===== src/rtl/uart_pkg.sv =====
// Shared definitions for the parametrised UART blocks.
//   - parity mode encodings used by the PARITY parameter
//   - receiver state encoding
//   - constant functions for the clock divider and counter widths
package uart_pkg;

    localparam int PARITY_NONE = 0;
    localparam int PARITY_ODD  = 1;
    localparam int PARITY_EVEN = 2;

    typedef enum logic [2:0] {
        RX_IDLE,
        RX_START,
        RX_DATA,
        RX_PARITY,
        RX_STOP
    } rx_state_t;

    // Clocks per oversample tick, rounded to nearest, never below 1.
    function automatic int calc_div(input int clock_rate, input int baud_rate,
                                    input int oversample);
        int denom;
        int div;
        denom = baud_rate * oversample;
        div   = (clock_rate + denom / 2) / denom;
        return (div < 1) ? 1 : div;
    endfunction

    // Bits needed for a counter running 0..n-1 (at least one bit).
    function automatic int calc_width(input int n);
        return (n < 2) ? 1 : $clog2(n);
    endfunction

endpackage


===== src/rtl/uart_baud_tick.sv =====
// Oversample tick generator shared by the UART receiver and transmitter.
// Emits a one-clock tick every DIV clocks and reports which tick of the
// bit it is (0..OVERSAMPLE-1). A restart re-phases both counters so the
// first tick lands DIV clocks later carrying index 1; index MID then sits
// half a bit after the restart and index 0 marks the bit boundary.
//
// Ports:
//   clk       in   system clock
//   reset     in   asynchronous active-high reset
//   restart   in   re-align the tick phase to this clock
//   tick      out  one-clock oversample tick
//   tick_idx  out  index of the current tick within the bit
module uart_baud_tick
    import uart_pkg::*;
#(
    parameter int DIV        = 78,
    parameter int OVERSAMPLE = 16
) (
    input  logic                                clk,
    input  logic                                reset,
    input  logic                                restart,
    output logic                                tick,
    output logic [calc_width(OVERSAMPLE)-1:0]   tick_idx
);

    localparam int DIV_W = calc_width(DIV);
    localparam int IDX_W = calc_width(OVERSAMPLE);
    localparam logic [DIV_W-1:0] DIV_LAST = DIV_W'(DIV - 1);
    localparam logic [IDX_W-1:0] IDX_LAST = IDX_W'(OVERSAMPLE - 1);

    logic [DIV_W-1:0] div_cnt;

    // NOTE: sequential state uses non-blocking assignments so every flop
    // samples the pre-edge values regardless of statement order.
    always_ff @(posedge clk or posedge reset) begin
        if (reset) begin
            div_cnt  <= '0;
            tick     <= 1'b0;
            tick_idx <= '0;
        end else if (restart) begin
            div_cnt  <= '0;
            tick     <= 1'b0;
            tick_idx <= '0;
        end else begin
            tick <= (div_cnt == DIV_LAST);
            if (div_cnt == DIV_LAST) begin
                div_cnt  <= '0;
                tick_idx <= (tick_idx == IDX_LAST) ? '0 : tick_idx + 1'b1;
            end else begin
                div_cnt <= div_cnt + 1'b1;
            end
        end
    end

endmodule


===== src/rtl/uart_rx_param.sv =====
// Parametrised UART receiver with 3-sample majority voting, false-start
// rejection, optional parity, one or two stop bits and separate error flags.
//
// Ports:
//   clk          in   system clock
//   reset        in   asynchronous active-high reset
//   rxEn         in   receive enable; dropping it aborts a frame
//   rxIn         in   raw serial line, idle high, asynchronous
//   rxBusy       out  high from accepted start edge to end of frame
//   rxDone       out  one-clock pulse per completed frame
//   rxErr        out  one-clock pulse with rxDone when the frame had an error
//   rxFrameErr   out  stop bit low in last frame, held until next rxDone
//   rxParityErr  out  parity mismatch in last frame, held until next rxDone
//   rxOut        out  last payload, held until next rxDone
module uart_rx_param
    import uart_pkg::*;
#(
    parameter int CLOCK_RATE = 12000000,
    parameter int BAUD_RATE  = 9600,
    parameter int DATA_BITS  = 8,
    parameter int PARITY     = 0,
    parameter int STOP_BITS  = 1,
    parameter int OVERSAMPLE = 16
) (
    input  logic                 clk,
    input  logic                 reset,
    input  logic                 rxEn,
    input  logic                 rxIn,
    output logic                 rxBusy,
    output logic                 rxDone,
    output logic                 rxErr,
    output logic                 rxFrameErr,
    output logic                 rxParityErr,
    output logic [DATA_BITS-1:0] rxOut
);

    localparam int DIV   = calc_div(CLOCK_RATE, BAUD_RATE, OVERSAMPLE);
    localparam int IDX_W = calc_width(OVERSAMPLE);
    localparam int CNT_W = calc_width(DATA_BITS);
    localparam int MID   = OVERSAMPLE / 2;

    localparam logic [IDX_W-1:0] SAMPLE_A  = IDX_W'(MID - 1);
    localparam logic [IDX_W-1:0] SAMPLE_B  = IDX_W'(MID);
    localparam logic [IDX_W-1:0] SAMPLE_C  = IDX_W'(MID + 1);
    localparam logic [CNT_W-1:0] DATA_LAST = CNT_W'(DATA_BITS - 1);
    localparam logic [CNT_W-1:0] STOP_LAST = CNT_W'(STOP_BITS - 1);

    rx_state_t state, state_next;

    logic sync1, sync2, sync_prev;
    logic falling;
    logic tick;
    logic [IDX_W-1:0] tick_idx;
    logic samp_a, samp_b;
    logic vote, vote_tick;
    logic [CNT_W-1:0] bit_cnt;
    logic [DATA_BITS-1:0] shift_reg;
    logic frame_err_pend, parity_err_pend;
    logic frame_err_now, parity_bad;
    logic need_high;

    logic restart, shift_en, bit_clr, bit_inc, parity_chk, stop_chk, finish;

    uart_baud_tick #(
        .DIV        (DIV),
        .OVERSAMPLE (OVERSAMPLE)
    ) u_tick (
        .clk      (clk),
        .reset    (reset),
        .restart  (restart),
        .tick     (tick),
        .tick_idx (tick_idx)
    );

    assign falling   = sync_prev & ~sync2;
    assign vote_tick = tick && (tick_idx == SAMPLE_C);
    // Third sample is the live synchronised value on the MID+1 tick.
    assign vote      = (samp_a & samp_b) | (samp_a & sync2) | (samp_b & sync2);
    // Odd parity wants data^parity == 1, even wants 0.
    assign parity_bad    = (^shift_reg ^ vote) ^ (PARITY == PARITY_ODD);
    assign frame_err_now = frame_err_pend | (stop_chk & ~vote);
    assign rxBusy        = (state != RX_IDLE);

    always_ff @(posedge clk or posedge reset) begin
        if (reset) state <= RX_IDLE;
        else       state <= state_next;
    end

    // NOTE: every signal written here gets a default first, so no path can
    // leave one unassigned and infer a latch.
    always_comb begin
        state_next = state;
        restart    = 1'b0;
        shift_en   = 1'b0;
        bit_clr    = 1'b0;
        bit_inc    = 1'b0;
        parity_chk = 1'b0;
        stop_chk   = 1'b0;
        finish     = 1'b0;
        if (!rxEn) begin
            state_next = RX_IDLE;
        end else begin
            case (state)
                RX_IDLE: begin
                    if (falling && !need_high) begin
                        state_next = RX_START;
                        restart    = 1'b1;
                    end
                end
                RX_START: begin
                    if (vote_tick) begin
                        if (vote) begin
                            state_next = RX_IDLE;
                        end else begin
                            state_next = RX_DATA;
                            bit_clr    = 1'b1;
                        end
                    end
                end
                RX_DATA: begin
                    if (vote_tick) begin
                        shift_en = 1'b1;
                        if (bit_cnt == DATA_LAST) begin
                            bit_clr    = 1'b1;
                            state_next = (PARITY != PARITY_NONE) ? RX_PARITY : RX_STOP;
                        end else begin
                            bit_inc = 1'b1;
                        end
                    end
                end
                RX_PARITY: begin
                    if (vote_tick) begin
                        parity_chk = 1'b1;
                        state_next = RX_STOP;
                    end
                end
                RX_STOP: begin
                    if (vote_tick) begin
                        stop_chk = 1'b1;
                        if (bit_cnt == STOP_LAST) begin
                            finish     = 1'b1;
                            state_next = RX_IDLE;
                        end else begin
                            bit_inc = 1'b1;
                        end
                    end
                end
                default: state_next = RX_IDLE;
            endcase
        end
    end

    always_ff @(posedge clk or posedge reset) begin
        if (reset) begin
            sync1           <= 1'b1;
            sync2           <= 1'b1;
            sync_prev       <= 1'b1;
            samp_a          <= 1'b1;
            samp_b          <= 1'b1;
            bit_cnt         <= '0;
            shift_reg       <= '0;
            frame_err_pend  <= 1'b0;
            parity_err_pend <= 1'b0;
            need_high       <= 1'b0;
            rxDone          <= 1'b0;
            rxErr           <= 1'b0;
            rxFrameErr      <= 1'b0;
            rxParityErr     <= 1'b0;
            rxOut           <= '0;
        end else begin
            sync1     <= rxIn;
            sync2     <= sync1;
            sync_prev <= sync2;

            if (tick && tick_idx == SAMPLE_A) samp_a <= sync2;
            if (tick && tick_idx == SAMPLE_B) samp_b <= sync2;

            if (bit_clr)      bit_cnt <= '0;
            else if (bit_inc) bit_cnt <= bit_cnt + 1'b1;

            if (shift_en) shift_reg <= {vote, shift_reg[DATA_BITS-1:1]};

            if (restart) begin
                frame_err_pend  <= 1'b0;
                parity_err_pend <= 1'b0;
            end else begin
                if (parity_chk && parity_bad) parity_err_pend <= 1'b1;
                if (stop_chk && !vote)        frame_err_pend  <= 1'b1;
            end

            rxDone <= finish;
            rxErr  <= finish & (frame_err_now | parity_err_pend);
            if (finish) begin
                rxOut       <= shift_reg;
                rxFrameErr  <= frame_err_now;
                rxParityErr <= parity_err_pend;
            end

            // After a frame error the line may still be low (break); wait
            // until it has been seen high before accepting another edge.
            if (finish && frame_err_now) need_high <= 1'b1;
            else if (sync2)              need_high <= 1'b0;
        end
    end

endmodule

===== config.mk =====
export PLATFORM = ihp-sg13g2
export DESIGN_NAME = uart_rx_param
export DESIGN_NICKNAME = d
export VERILOG_FILES = /design/src/rtl/uart_pkg.sv /design/src/rtl/uart_baud_tick.sv /design/src/rtl/uart_rx_param.sv
export SDC_FILE = /design/constraint.sdc
export NUM_CORES = 1
export LEC_CHECK = 0
export BUFFER_PORTS_ARGS = -buffer_cell sg13g2_buf_2
export CAP_MARGIN = 10
export CORE_MARGIN = 20
export CORE_UTILIZATION = 58
export CTS_CLUSTER_SIZE = 7
export DETAILED_ROUTE_END_ITERATION = 12
export PLACE_DENSITY = 0.81
export SLEW_MARGIN = 10
export SYNTH_ARGS = -nofsm -noshare
export SYNTH_HDL_FRONTEND = slang
export SYNTH_SLANG_ARGS = --single-unit

===== constraint.sdc =====
create_clock -name clk -period 1.8 [get_ports clk]
set_clock_uncertainty 0.15 [all_clocks]
set_input_delay 0.09 -clock clk [delete_from_list [all_inputs] [get_ports clk]]
set_output_delay 0.09 -clock clk [all_outputs]
set_load 0.01 [all_outputs]

==> impl_metrics.py, run 1 <==
metrics = {
    "logic_synthesis": {
        "syn_inst": 182,
        "synth-seq-cells": 46,
        "yosysSeqAreaShare_pct": 60.29,
        "synthXorXnorAreaFrac_pct": 8.156,
        "synth_comb_area_leader": "simple AND/OR/NAND/NOR gates",
        "synth_common_cells": "46 x dfrbpq_1, 27 x nor2_1, 18 x xnor2_1",
        "synth-simple-area-share_pct": 16.60,
        "synth_area_leaders": "dfrbpq_1 60%, mux2_1 7.3%, xnor2_1 7.0%",
        "synth_compound_area_share_pct": 3.590,
        "synth_top_cell_area_share_pct": 60.29,
        "synth_top_flop_cell": "dfrbpq_1",
        "yosysTopAreaCell": "dfrbpq_1",
        "ys_warn_count": 1,
        "yosysMostFrequentCell": "dfrbpq_1",
        "synth.avg_cell_area_um2": 20.54,
        "yosysUniqueCellTypes": 26,
        "synthMuxAreaShare_pct": 8.884,
        "postSynthNetCount": 186,
        "syn_area_um2": 3738,
    },
    "flow_run": {
        "cap_violations": 0,
    },
    "critical_path": {
        "cp_max_fo": 8,
        "critPathCaptureType": "register",
        "worstPathRequired_ns": 1.76,
        "reg2reg_setup_slack_ns": 0.26,
        "cp-start-kind": "register",
        "crit_arrival_ns": 1.50,
        "crit_type": "register to register",
    },
    "routing": {
        "num_vias": 1406,
        "drc": 0,
        "ant_nets": 0,
        "wl_um": 5561,
        "dr.pass1.iters": 4,
        "initialDrtViolationCount": 92,
        "routed_via_density": 6.391,
        "routedWlPerCell_um": 25.28,
    },
    "die": {
        "num_rows": 20,
        "core_area_um2": 6024,
        "pin_count": 17,
        "die_area_um2": 14470,
        "fp.dieW_um": 120.3,
        "initial_core_util_pct": 62.05,
        "n_tap_cell": 0,
        "dieHeight_um": 120.3,
    },
    "timing": {
        "setup_tns_ns": 0,
        "rsz0062_at_grt": "no",
        "clock.fmax_mhz": 650.2,
        "post-route-period-util_pct": 85.44,
        "worst_pin_slew_ns": 0.3246,
        "finalHoldViolCount": 0,
        "setup_violations": 0,
        "drv_fanout": 0,
        "layout_min_cycle_time_ns": 1.538,
        "slew_viol_final": 0,
        "maxSlewHeadroom_pct": 87.05,
        "whs_ns": 0.04553,
    },
    "layout": {
        "n_antenna_cell": 0,
        "drive_gt1_share_pct": 15.00,
        "syn2layout_area_growth_pct": 9.903,
        "finalNetCount": 224,
        "nFillCells": 263,
    },
    "clock_tree": {
        "clk_pin_slew_ns": 0.05,
        "clk_latency_ns": 0.23,
        "cts_buffers": 9,
        "ctsResizeCount": 0,
        "clock-sinks": 46,
        "cts_root_buffer": "buf_4",
        "cts_max_level": 3,
        "clock_path_buffers": 2,
        "cts_tree": "built",
    },
    "grt": {
        "overflow": 0,
        "grt_start_max_net_pins": 9,
        "first_global_vias": 1474,
        "grt_pass1_wl_um": 9079,
        "antenna_found_initial": 0,
        "track_usage_pct": 5.862,
    },
    "power": {
        "p_leak_nw": 145.3,
        "peakVddDrop_uv": 3770,
        "p_per_area_nw_per_um2": 484.7,
    },
    "worst_hold_path": {
        "hold_class": "input pin to asynchronous set/reset pin",
    },
    "place": {
        "dp_hpwl_um": 4264,
        "gp_congestion": 0.4702,
        "numPortBuffers": 16,
    },
    "outcome": {
        "status": "completed",
    },
}
## cells in the final DEF (no fill, tap or decap), types with 3 or more instances in the layout
cell       n
buf_4      9
mux2_2     3
o21ai_1    7
nand2_1    5
nand4_1    6
buf_2     17
a21oi_1    4
xor2_1     3
nand3_1    6
buf_1     11
nor2b_1    7
nor2_1    27
dfrbpq_1  46
nor3_1     7
mux2_1    15
xnor2_1   18
inv_1     12
## cells by family (layout without fill, tap and decap cells)
family | Yosys count | count (layout)
compound gates | 14 | 14
xor+xnor | 21 | 21
mux | 18 | 18
buf+inv | 13 | 51
flops | 46 | 46
simple gates | 70 | 70
## power breakdown
group          switching (mW)  total (mW)  internal (mW)
clock                   0.215       0.402          0.187
sequential             0.0387        1.49           1.45
combinational          0.0537       0.100         0.0463
## per-layer routing
layer / vias to the layer above / routed length [um] / track usage, %
Metal1: 730 / - / -
Metal2: 649 / 3296 / 16.23
Metal3: 25 / 2135 / 8.212
Metal4: 2 / 122 / 0.06691
Metal5: - / 6 / 0
## per-stage QoR
stage	std cells	utilization [%]	total power, mW	setup slack, ns	instance area [um^2]
2_1_floorplan	182	-	1.567	0.4407	3738
3_3_place_gp	207	65.30	1.590	0.3386	3934
3_5_place_dp	207	65.30	1.603	0.2950	3934
4_1_cts	220	68.19	2.002	0.2717	4108
5_1_grt	220	68.19	2.057	0.1764	4108
6_report	220	68.19	1.991	0.2621	4108
## worst paths after layout
path,from,endpoint,cells past startpoint
setup / recovery,state[0],rxOut[2],5
hold / removal,reset,u_tick.tick_idx[3],2
setup reg to reg,state[0],rxOut[2],5
hold reg to reg,sync1,sync2,0
max in group asynchronous,reset,rxOut[2],4
min in group clk,sync1,sync2,0
## what timing repair did
action	4_1_cts	5_1_grt
hold buffers	2	0
setup buffers	0	0
hold endpoints to repair	7	0
## cell type report
class                           count  area, um^2  area share, %
Sequential cell                    46        2253          54.86
Multi-Input combinational cell    123        1392          33.88
Timing Repair Buffer               30       266.7          6.493
Clock buffer                        9       130.6          3.180
Inverter                           10       54.43          1.325
Clock inverter                      2       10.89         0.2650
## worst max-delay path, cell delays in order (launching register included)
cell	delay [ns]
dfrbpq_1	0.24
nor2_1	0.15
nand2_1	0.16
nor3_2	0.26
buf_1	0.24
mux2_2	0.22
Note: power is estimated with default switching activity, not from simulation.
==> run 2: changes to the inputs <==
--- a/config.mk
+++ b/config.mk
@@ -11,8 +11,9 @@
 export CORE_UTILIZATION = 58
 export CTS_CLUSTER_SIZE = 7
 export DETAILED_ROUTE_END_ITERATION = 12
-export PLACE_DENSITY = 0.81
+export PLACE_DENSITY_LB_ADDON = 0.1
 export SLEW_MARGIN = 10
 export SYNTH_ARGS = -nofsm -noshare
 export SYNTH_HDL_FRONTEND = slang
 export SYNTH_SLANG_ARGS = --single-unit
+export TNS_END_PERCENT = 5
==> run 2 against run 1 <==
Against the previous run:
- cell count grew 0.45%
- core utilization rose by 0.090 points
- wire length decreased by 9.1%
- clock-buffer cell count stayed put
- worst hold slack got worse by 0.0051 ns
- register-to-register slack better by 0.07 ns
- first-iteration DRC count shrank 60%
- largest cell class unchanged
==> impl_metrics.py, run 2 (synthesis results as in run 1) <==
metrics = {
    "routing": {
        "metal4_length_um": 94,
        "drc": 0,
        "routedWlPerCell_um": 22.86,
        "routed.top_layer": "Metal4",
        "routed_via_density": 6.081,
        "ant_nets": 0,
        "initialDrtViolationCount": 37,
        "wl_um": 5053,
        "num_vias": 1344,
        "dr.pass1.iters": 4,
        "dr_wl_metal3_um": 2251,
        "drt-metal2-wl_um": 2707,
    },
    "timing": {
        "finalHoldViolCount": 0,
        "layout_min_cycle_time_ns": 1.464,
        "clock.fmax_mhz": 683.1,
        "worst_pin_slew_ns": 0.3114,
        "post-route-period-util_pct": 81.33,
        "rsz0062_at_grt": "no",
        "maxSlewHeadroom_pct": 87.58,
        "setup_tns_ns": 0,
        "drv_fanout": 0,
        "slew_viol_final": 0,
        "setup_violations": 0,
    },
    "layout": {
        "most-common-layout-cells": "46 x dfrbpq_1, 27 x nor2_1, 18 x xnor2_1",
        "syn2layout_area_growth_pct": 10.05,
        "nFillCells": 276,
        "n_antenna_cell": 0,
        "finalNetCount": 225,
        "fin_area_um2": 4113,
        "drive_gt1_share_pct": 14.48,
        "mostFrequentLayoutCell": "dfrbpq_1",
    },
    "place": {
        "dpl_cell_area_um2": 3939,
        "numPortBuffers": 16,
        "dp_hpwl_um": 3795,
        "gp_congestion": 0.4739,
    },
    "flow_run": {
        "cap_violations": 0,
    },
    "die": {
        "fp.dieW_um": 120.3,
        "dieHeight_um": 120.3,
        "pin_count": 17,
        "n_tap_cell": 0,
        "core_area_um2": 6024,
        "die_area_um2": 14470,
        "initial_core_util_pct": 62.05,
        "num_rows": 20,
    },
    "clock_tree": {
        "ctsResizeCount": 0,
        "clk_pin_slew_ns": 0.04,
        "cts_setup_buffers": 0,
        "cts_buffers": 9,
        "cts_root_buffer": "buf_4",
        "clk_latency_ns": 0.22,
        "clock_path_buffers": 2,
        "clock-sinks": 46,
        "cts_tree": "built",
        "cts_max_level": 3,
    },
    "critical_path": {
        "worstPathRequired_ns": 1.76,
        "cp-start-kind": "register",
        "critPathCaptureType": "register",
        "crit_arrival_ns": 1.42,
        "cp_max_fo": 8,
        "crit_type": "register to register",
    },
    "grt": {
        "overflow": 0,
        "track_usage_pct": 5.401,
        "first_global_vias": 1416,
        "antenna_found_initial": 0,
        "grt_pass1_wl_um": 8488,
        "grt_start_max_net_pins": 9,
    },
    "power": {
        "p_per_area_nw_per_um2": 479.4,
        "p_leak_nw": 142.6,
        "peakVddDrop_uv": 4353,
    },
    "outcome": {
        "status": "completed",
    },
    "worst_hold_path": {
        "hold_class": "input pin to asynchronous set/reset pin",
    },
}
[run 2: changes by cell type in the layout (fill, tap and decap cells not counted)]
cell,change
buf_1,+2
buf_2,-1
[run 2: power breakdown]
group	switching, mW	internal, mW
clock	0.204	0.187
sequential	0.0336	1.45
combinational	0.0497	0.0467
total	0.288	1.68
[run 2: area by class of cell]
cell class | count | area [um^2] | share of cell area [%]
clock buffer | 9 | 130.6 | 3.176
timing repair buffer | 31 | 272.2 | 6.617
multi-input combinational | 123 | 1392 | 33.83
clock inverter | 2 | 10.89 | 0.2647
inverter | 10 | 54.43 | 1.323
sequential | 46 | 2253 | 54.79
[run 2: critical path, stage by stage (launching register included)]
cell      delay (ns)
dfrbpq_1        0.21
nor2b_2         0.14
nand4_1         0.18
nor3_2          0.21
buf_1           0.24
mux2_2          0.22
[run 2: worst paths after layout]
kind | startpoint | endpoint | slack [ns] | depth (start not counted)
setup / recovery | u_tick.tick_idx[3] | rxOut[1] | 0.34 | 5
hold / removal | reset | sync1 | 0.04 | 2
setup reg to reg | u_tick.tick_idx[3] | rxOut[1] | 0.34 | 5
hold reg to reg | sync1 | sync2 | 0.05 | 0
max in group asynchronous | reset | rxOut[1] | 0.93 | 4
min in group clk | sync1 | sync2 | 0.05 | 0
[run 2: layer usage]
metal	vias to the layer above	GRT usage (%)
Metal2	593	14.15
Metal5	-	0
Metal3	19	8.212
Metal1	732	-
Metal4	0	0
[run 2: stage by stage]
step	power, mW	setup slack [ns]	cells	hold WS (ns)	utilization, %
5_1_grt	2.042	0.2142	221	0.04723	68.28
2_1_floorplan	1.567	0.4407	182	-0.009162	-
4_1_cts	1.987	0.3304	221	0.04256	68.28
6_report	1.972	0.3361	221	0.04043	68.28
3_3_place_gp	1.589	0.3737	208	0.03677	65.39
3_5_place_dp	1.596	0.3321	208	0.03621	65.39
[run 2: repair_timing]
item | CTS | global route
hold endpoints to repair | 7 | 0
endpoints found under the setup margin | 0 | 0
hold buffers | 2 | 0
==> run 3: changes to the inputs <==
--- a/config.mk
+++ b/config.mk
@@ -5,6 +5,7 @@
 export SDC_FILE = /design/constraint.sdc
 export NUM_CORES = 1
 export LEC_CHECK = 0
+export ABC_AREA = 1
 export BUFFER_PORTS_ARGS = -buffer_cell sg13g2_buf_2
 export CAP_MARGIN = 10
 export CORE_MARGIN = 20
==> constraint.sdc (replaced) <==
create_clock -name clk -period 1.5 [get_ports clk]
set_clock_uncertainty 0.15 [all_clocks]
set_input_delay 0.075 -clock clk [delete_from_list [all_inputs] [get_ports clk]]
set_output_delay 0.075 -clock clk [all_outputs]
set_load 0.01 [all_outputs]
==> run 3 against run 2 <==
Against the previous run:
- die area increased by 3.4%
- combinational power is 38% higher
- power is 21% higher
- highest routed layer unchanged
- critical path depth grew 4
- synthesized area increased by 5.1%
- global-route usage grew 0.26 points
==> impl_metrics.py, run 3 <==
metrics = {
    "flow_run": {
        "cap_violations": 0,
    },
    "grt": {
        "grtUsagemetal2_pct": 14.74,
        "grt_use_metal3_pct": 8.639,
        "use_metal4_pct": 0,
        "grt_pass1_wl_um": 9273,
        "overflow": 0,
        "first_global_vias": 1671,
        "busiest_layer": "Metal2",
        "antenna_found_initial": 0,
        "grt_start_max_net_pins": 9,
        "track_usage_pct": 5.661,
    },
    "clock_tree": {
        "cts_buffers": 9,
        "clock_path_buffers": 2,
        "cts_tree": "built",
        "clk_latency_ns": 0.23,
        "cts_max_level": 3,
        "clk_pin_slew_ns": 0.04,
        "clock-sinks": 46,
        "ctsResizeCount": 0,
        "cts_root_buffer": "buf_4",
    },
    "die": {
        "pin_count": 17,
        "dieHeight_um": 122.3,
        "num_rows": 21,
        "initial_core_util_pct": 60.29,
        "core_area_um2": 6516,
        "die_area_um2": 14960,
        "fp.dieW_um": 122.3,
        "n_tap_cell": 0,
    },
    "timing": {
        "worst_pin_slew_ns": 0.2165,
        "rsz0062_at_grt": "no",
        "finalHoldViolCount": 0,
        "post-route-period-util_pct": 86.64,
        "maxSlewHeadroom_pct": 91.37,
        "drv_fanout": 0,
        "slew_viol_final": 0,
        "setup_tns_ns": 0,
        "layout_min_cycle_time_ns": 1.300,
        "setup_violations": 0,
        "setup_ws_ns": 0.2003,
        "clock.fmax_mhz": 769.4,
    },
    "outcome": {
        "status": "completed",
    },
    "critical_path": {
        "critPathCaptureType": "register",
        "crit_cells": 9,
        "worstPathCellList": "inv_2 -> nor3_2 -> nand2_2 -> nor2_2 -> nand2_2 -> inv_2 -> nand2_2 -> buf_1 -> o21ai_1",
        "crit_slowest_cell": "dfrbpq_1",
        "worstPathRequired_ns": 1.45,
        "rr_worst_depth": 9,
        "worst_path_largest_cell_delay_ns": 0.22,
        "cp_max_fo": 8,
        "cp-startpoint": "u_tick.tick_idx[3]",
        "worst-path-buf-inv": 3,
        "r2r-start": "u_tick.tick_idx[3]",
        "crit_type": "register to register",
        "crit_arrival_ns": 1.25,
        "cp_common_cell": "nand2_2",
        "cp-start-kind": "register",
        "critPathTopFamily": "simple AND/OR/NAND/NOR gates",
    },
    "routing": {
        "routed_via_density": 5.568,
        "drt-metal2-wl_um": 3062,
        "ant_nets": 0,
        "dr_wl_metal3_um": 2274,
        "drc": 0,
        "num_vias": 1598,
        "dr.pass1.iters": 4,
        "wl_um": 5405,
        "initialDrtViolationCount": 50,
        "routedWlPerCell_um": 18.83,
        "metal4_length_um": 68,
    },
    "layout": {
        "drive_gt1_share_pct": 13.94,
        "most-common-layout-cells": "51 x nand2_1, 46 x dfrbpq_1, 41 x inv_1",
        "mostFrequentLayoutCell": "nand2_1",
        "nFillCells": 331,
        "finalNetCount": 291,
        "n_antenna_cell": 0,
        "syn2layout_area_growth_pct": 9.931,
    },
    "logic_synthesis": {
        "postSynthNetCount": 251,
        "yosysSeqAreaShare_pct": 57.37,
        "synth_area_leaders": "dfrbpq_1 57%, nand2_1 9.4%, o21ai_1 6.2%",
        "yosysTopAreaCell": "dfrbpq_1",
        "synth_top_flop_cell": "dfrbpq_1",
        "syn_inst": 247,
        "synth_common_cells": "51 x nand2_1, 46 x dfrbpq_1, 39 x inv_1",
        "syn_area_um2": 3928,
        "yosysUniqueCellTypes": 24,
        "yosysMostFrequentCell": "nand2_1",
        "synth-seq-cells": 46,
        "ys_warn_count": 1,
        "synth.avg_cell_area_um2": 15.90,
        "synth_top_cell_area_share_pct": 57.37,
    },
    "power": {
        "p_leak_nw": 156.4,
        "p_per_area_nw_per_um2": 553.0,
        "p_total_mw": 2.388,
        "peakVddDrop_uv": 7095,
    },
    "place": {
        "numPortBuffers": 16,
        "gp_congestion": 0.4633,
        "dp_hpwl_um": 4228,
        "dp_worst_setup_slack_ns": 0.1916,
    },
    "worst_hold_path": {
        "hold_class": "input pin to asynchronous set/reset pin",
    },
}
-- run 3: per-stage QoR --
step / utilization [%] / cell area [um^2] / instances / hold WS [ns]
6_report: 66.28 / 4318 / 287 / 0.03408
3_5_place_dp: 63.60 / 4144 / 274 / 0.03709
3_3_place_gp: 63.60 / 4144 / 274 / 0.03369
5_1_grt: 66.28 / 4318 / 287 / 0.02744
4_1_cts: 66.28 / 4318 / 287 / 0.03160
2_1_floorplan: - / 3928 / 247 / -0.02416
-- run 3: what timing repair did --
item	CTS	global route
endpoints found under the hold margin	2	0
setup buffers	0	0
hold buffers	2	0
-- run 3: layer usage --
metal	up-vias	part of all wire, %
Metal1	897	-
Metal2	689	57
Metal3	12	42
Metal4	0	1.3
Metal5	-	0
-- run 3: cell families (layout without fill, tap and decap cells) --
kind of cell	count (synthesis)	count (layout)	share of synthesized area (%)
AO/OA/AOI/OAI	36	36	8.637
flip-flops	46	46	57.37
AND/OR/NAND/NOR	111	111	23.70
multiplexers	1	1	0.4619
buffers and inverters	45	85	6.882
XOR/XNOR	8	8	2.956
-- run 3: worst paths after layout --
kind / endpoint / slack, ns
max: rxOut[4] / 0.20
min: rxOut[7] / 0.03
max reg2reg: rxOut[4] / 0.20
min reg2reg: sync2 / 0.05
max in group asynchronous: rxErr / 0.79
min in group clk: sync2 / 0.05
-- run 3: final cells by class --
cell class / count / area, um^2 / area share, %
Timing Repair Buffer: 32 / 284.9 / 6.597
Sequential cell: 46 / 2253 / 52.18
Multi-Input combinational cell: 156 / 1404 / 32.52
Clock buffer: 9 / 130.6 / 3.025
Inverter: 42 / 234.1 / 5.420
Clock inverter: 2 / 10.89 / 0.2521
-- run 3: report_power, final --
| group | internal (mW) | switching (mW) |
|---|---|---|
| combinational | 0.0514 | 0.0820 |
| clock | 0.224 | 0.254 |
| sequential | 1.74 | 0.0327 |
-- run 3: worst register-to-register path: stages (launching register included) --
cell,delay (ns)
dfrbpq_1,0.22
inv_2,0.04
nor3_2,0.13
nand2_2,0.09
nor2_2,0.08
nand2_2,0.06
inv_2,0.04
nand2_2,0.09
buf_1,0.16
o21ai_1,0.10
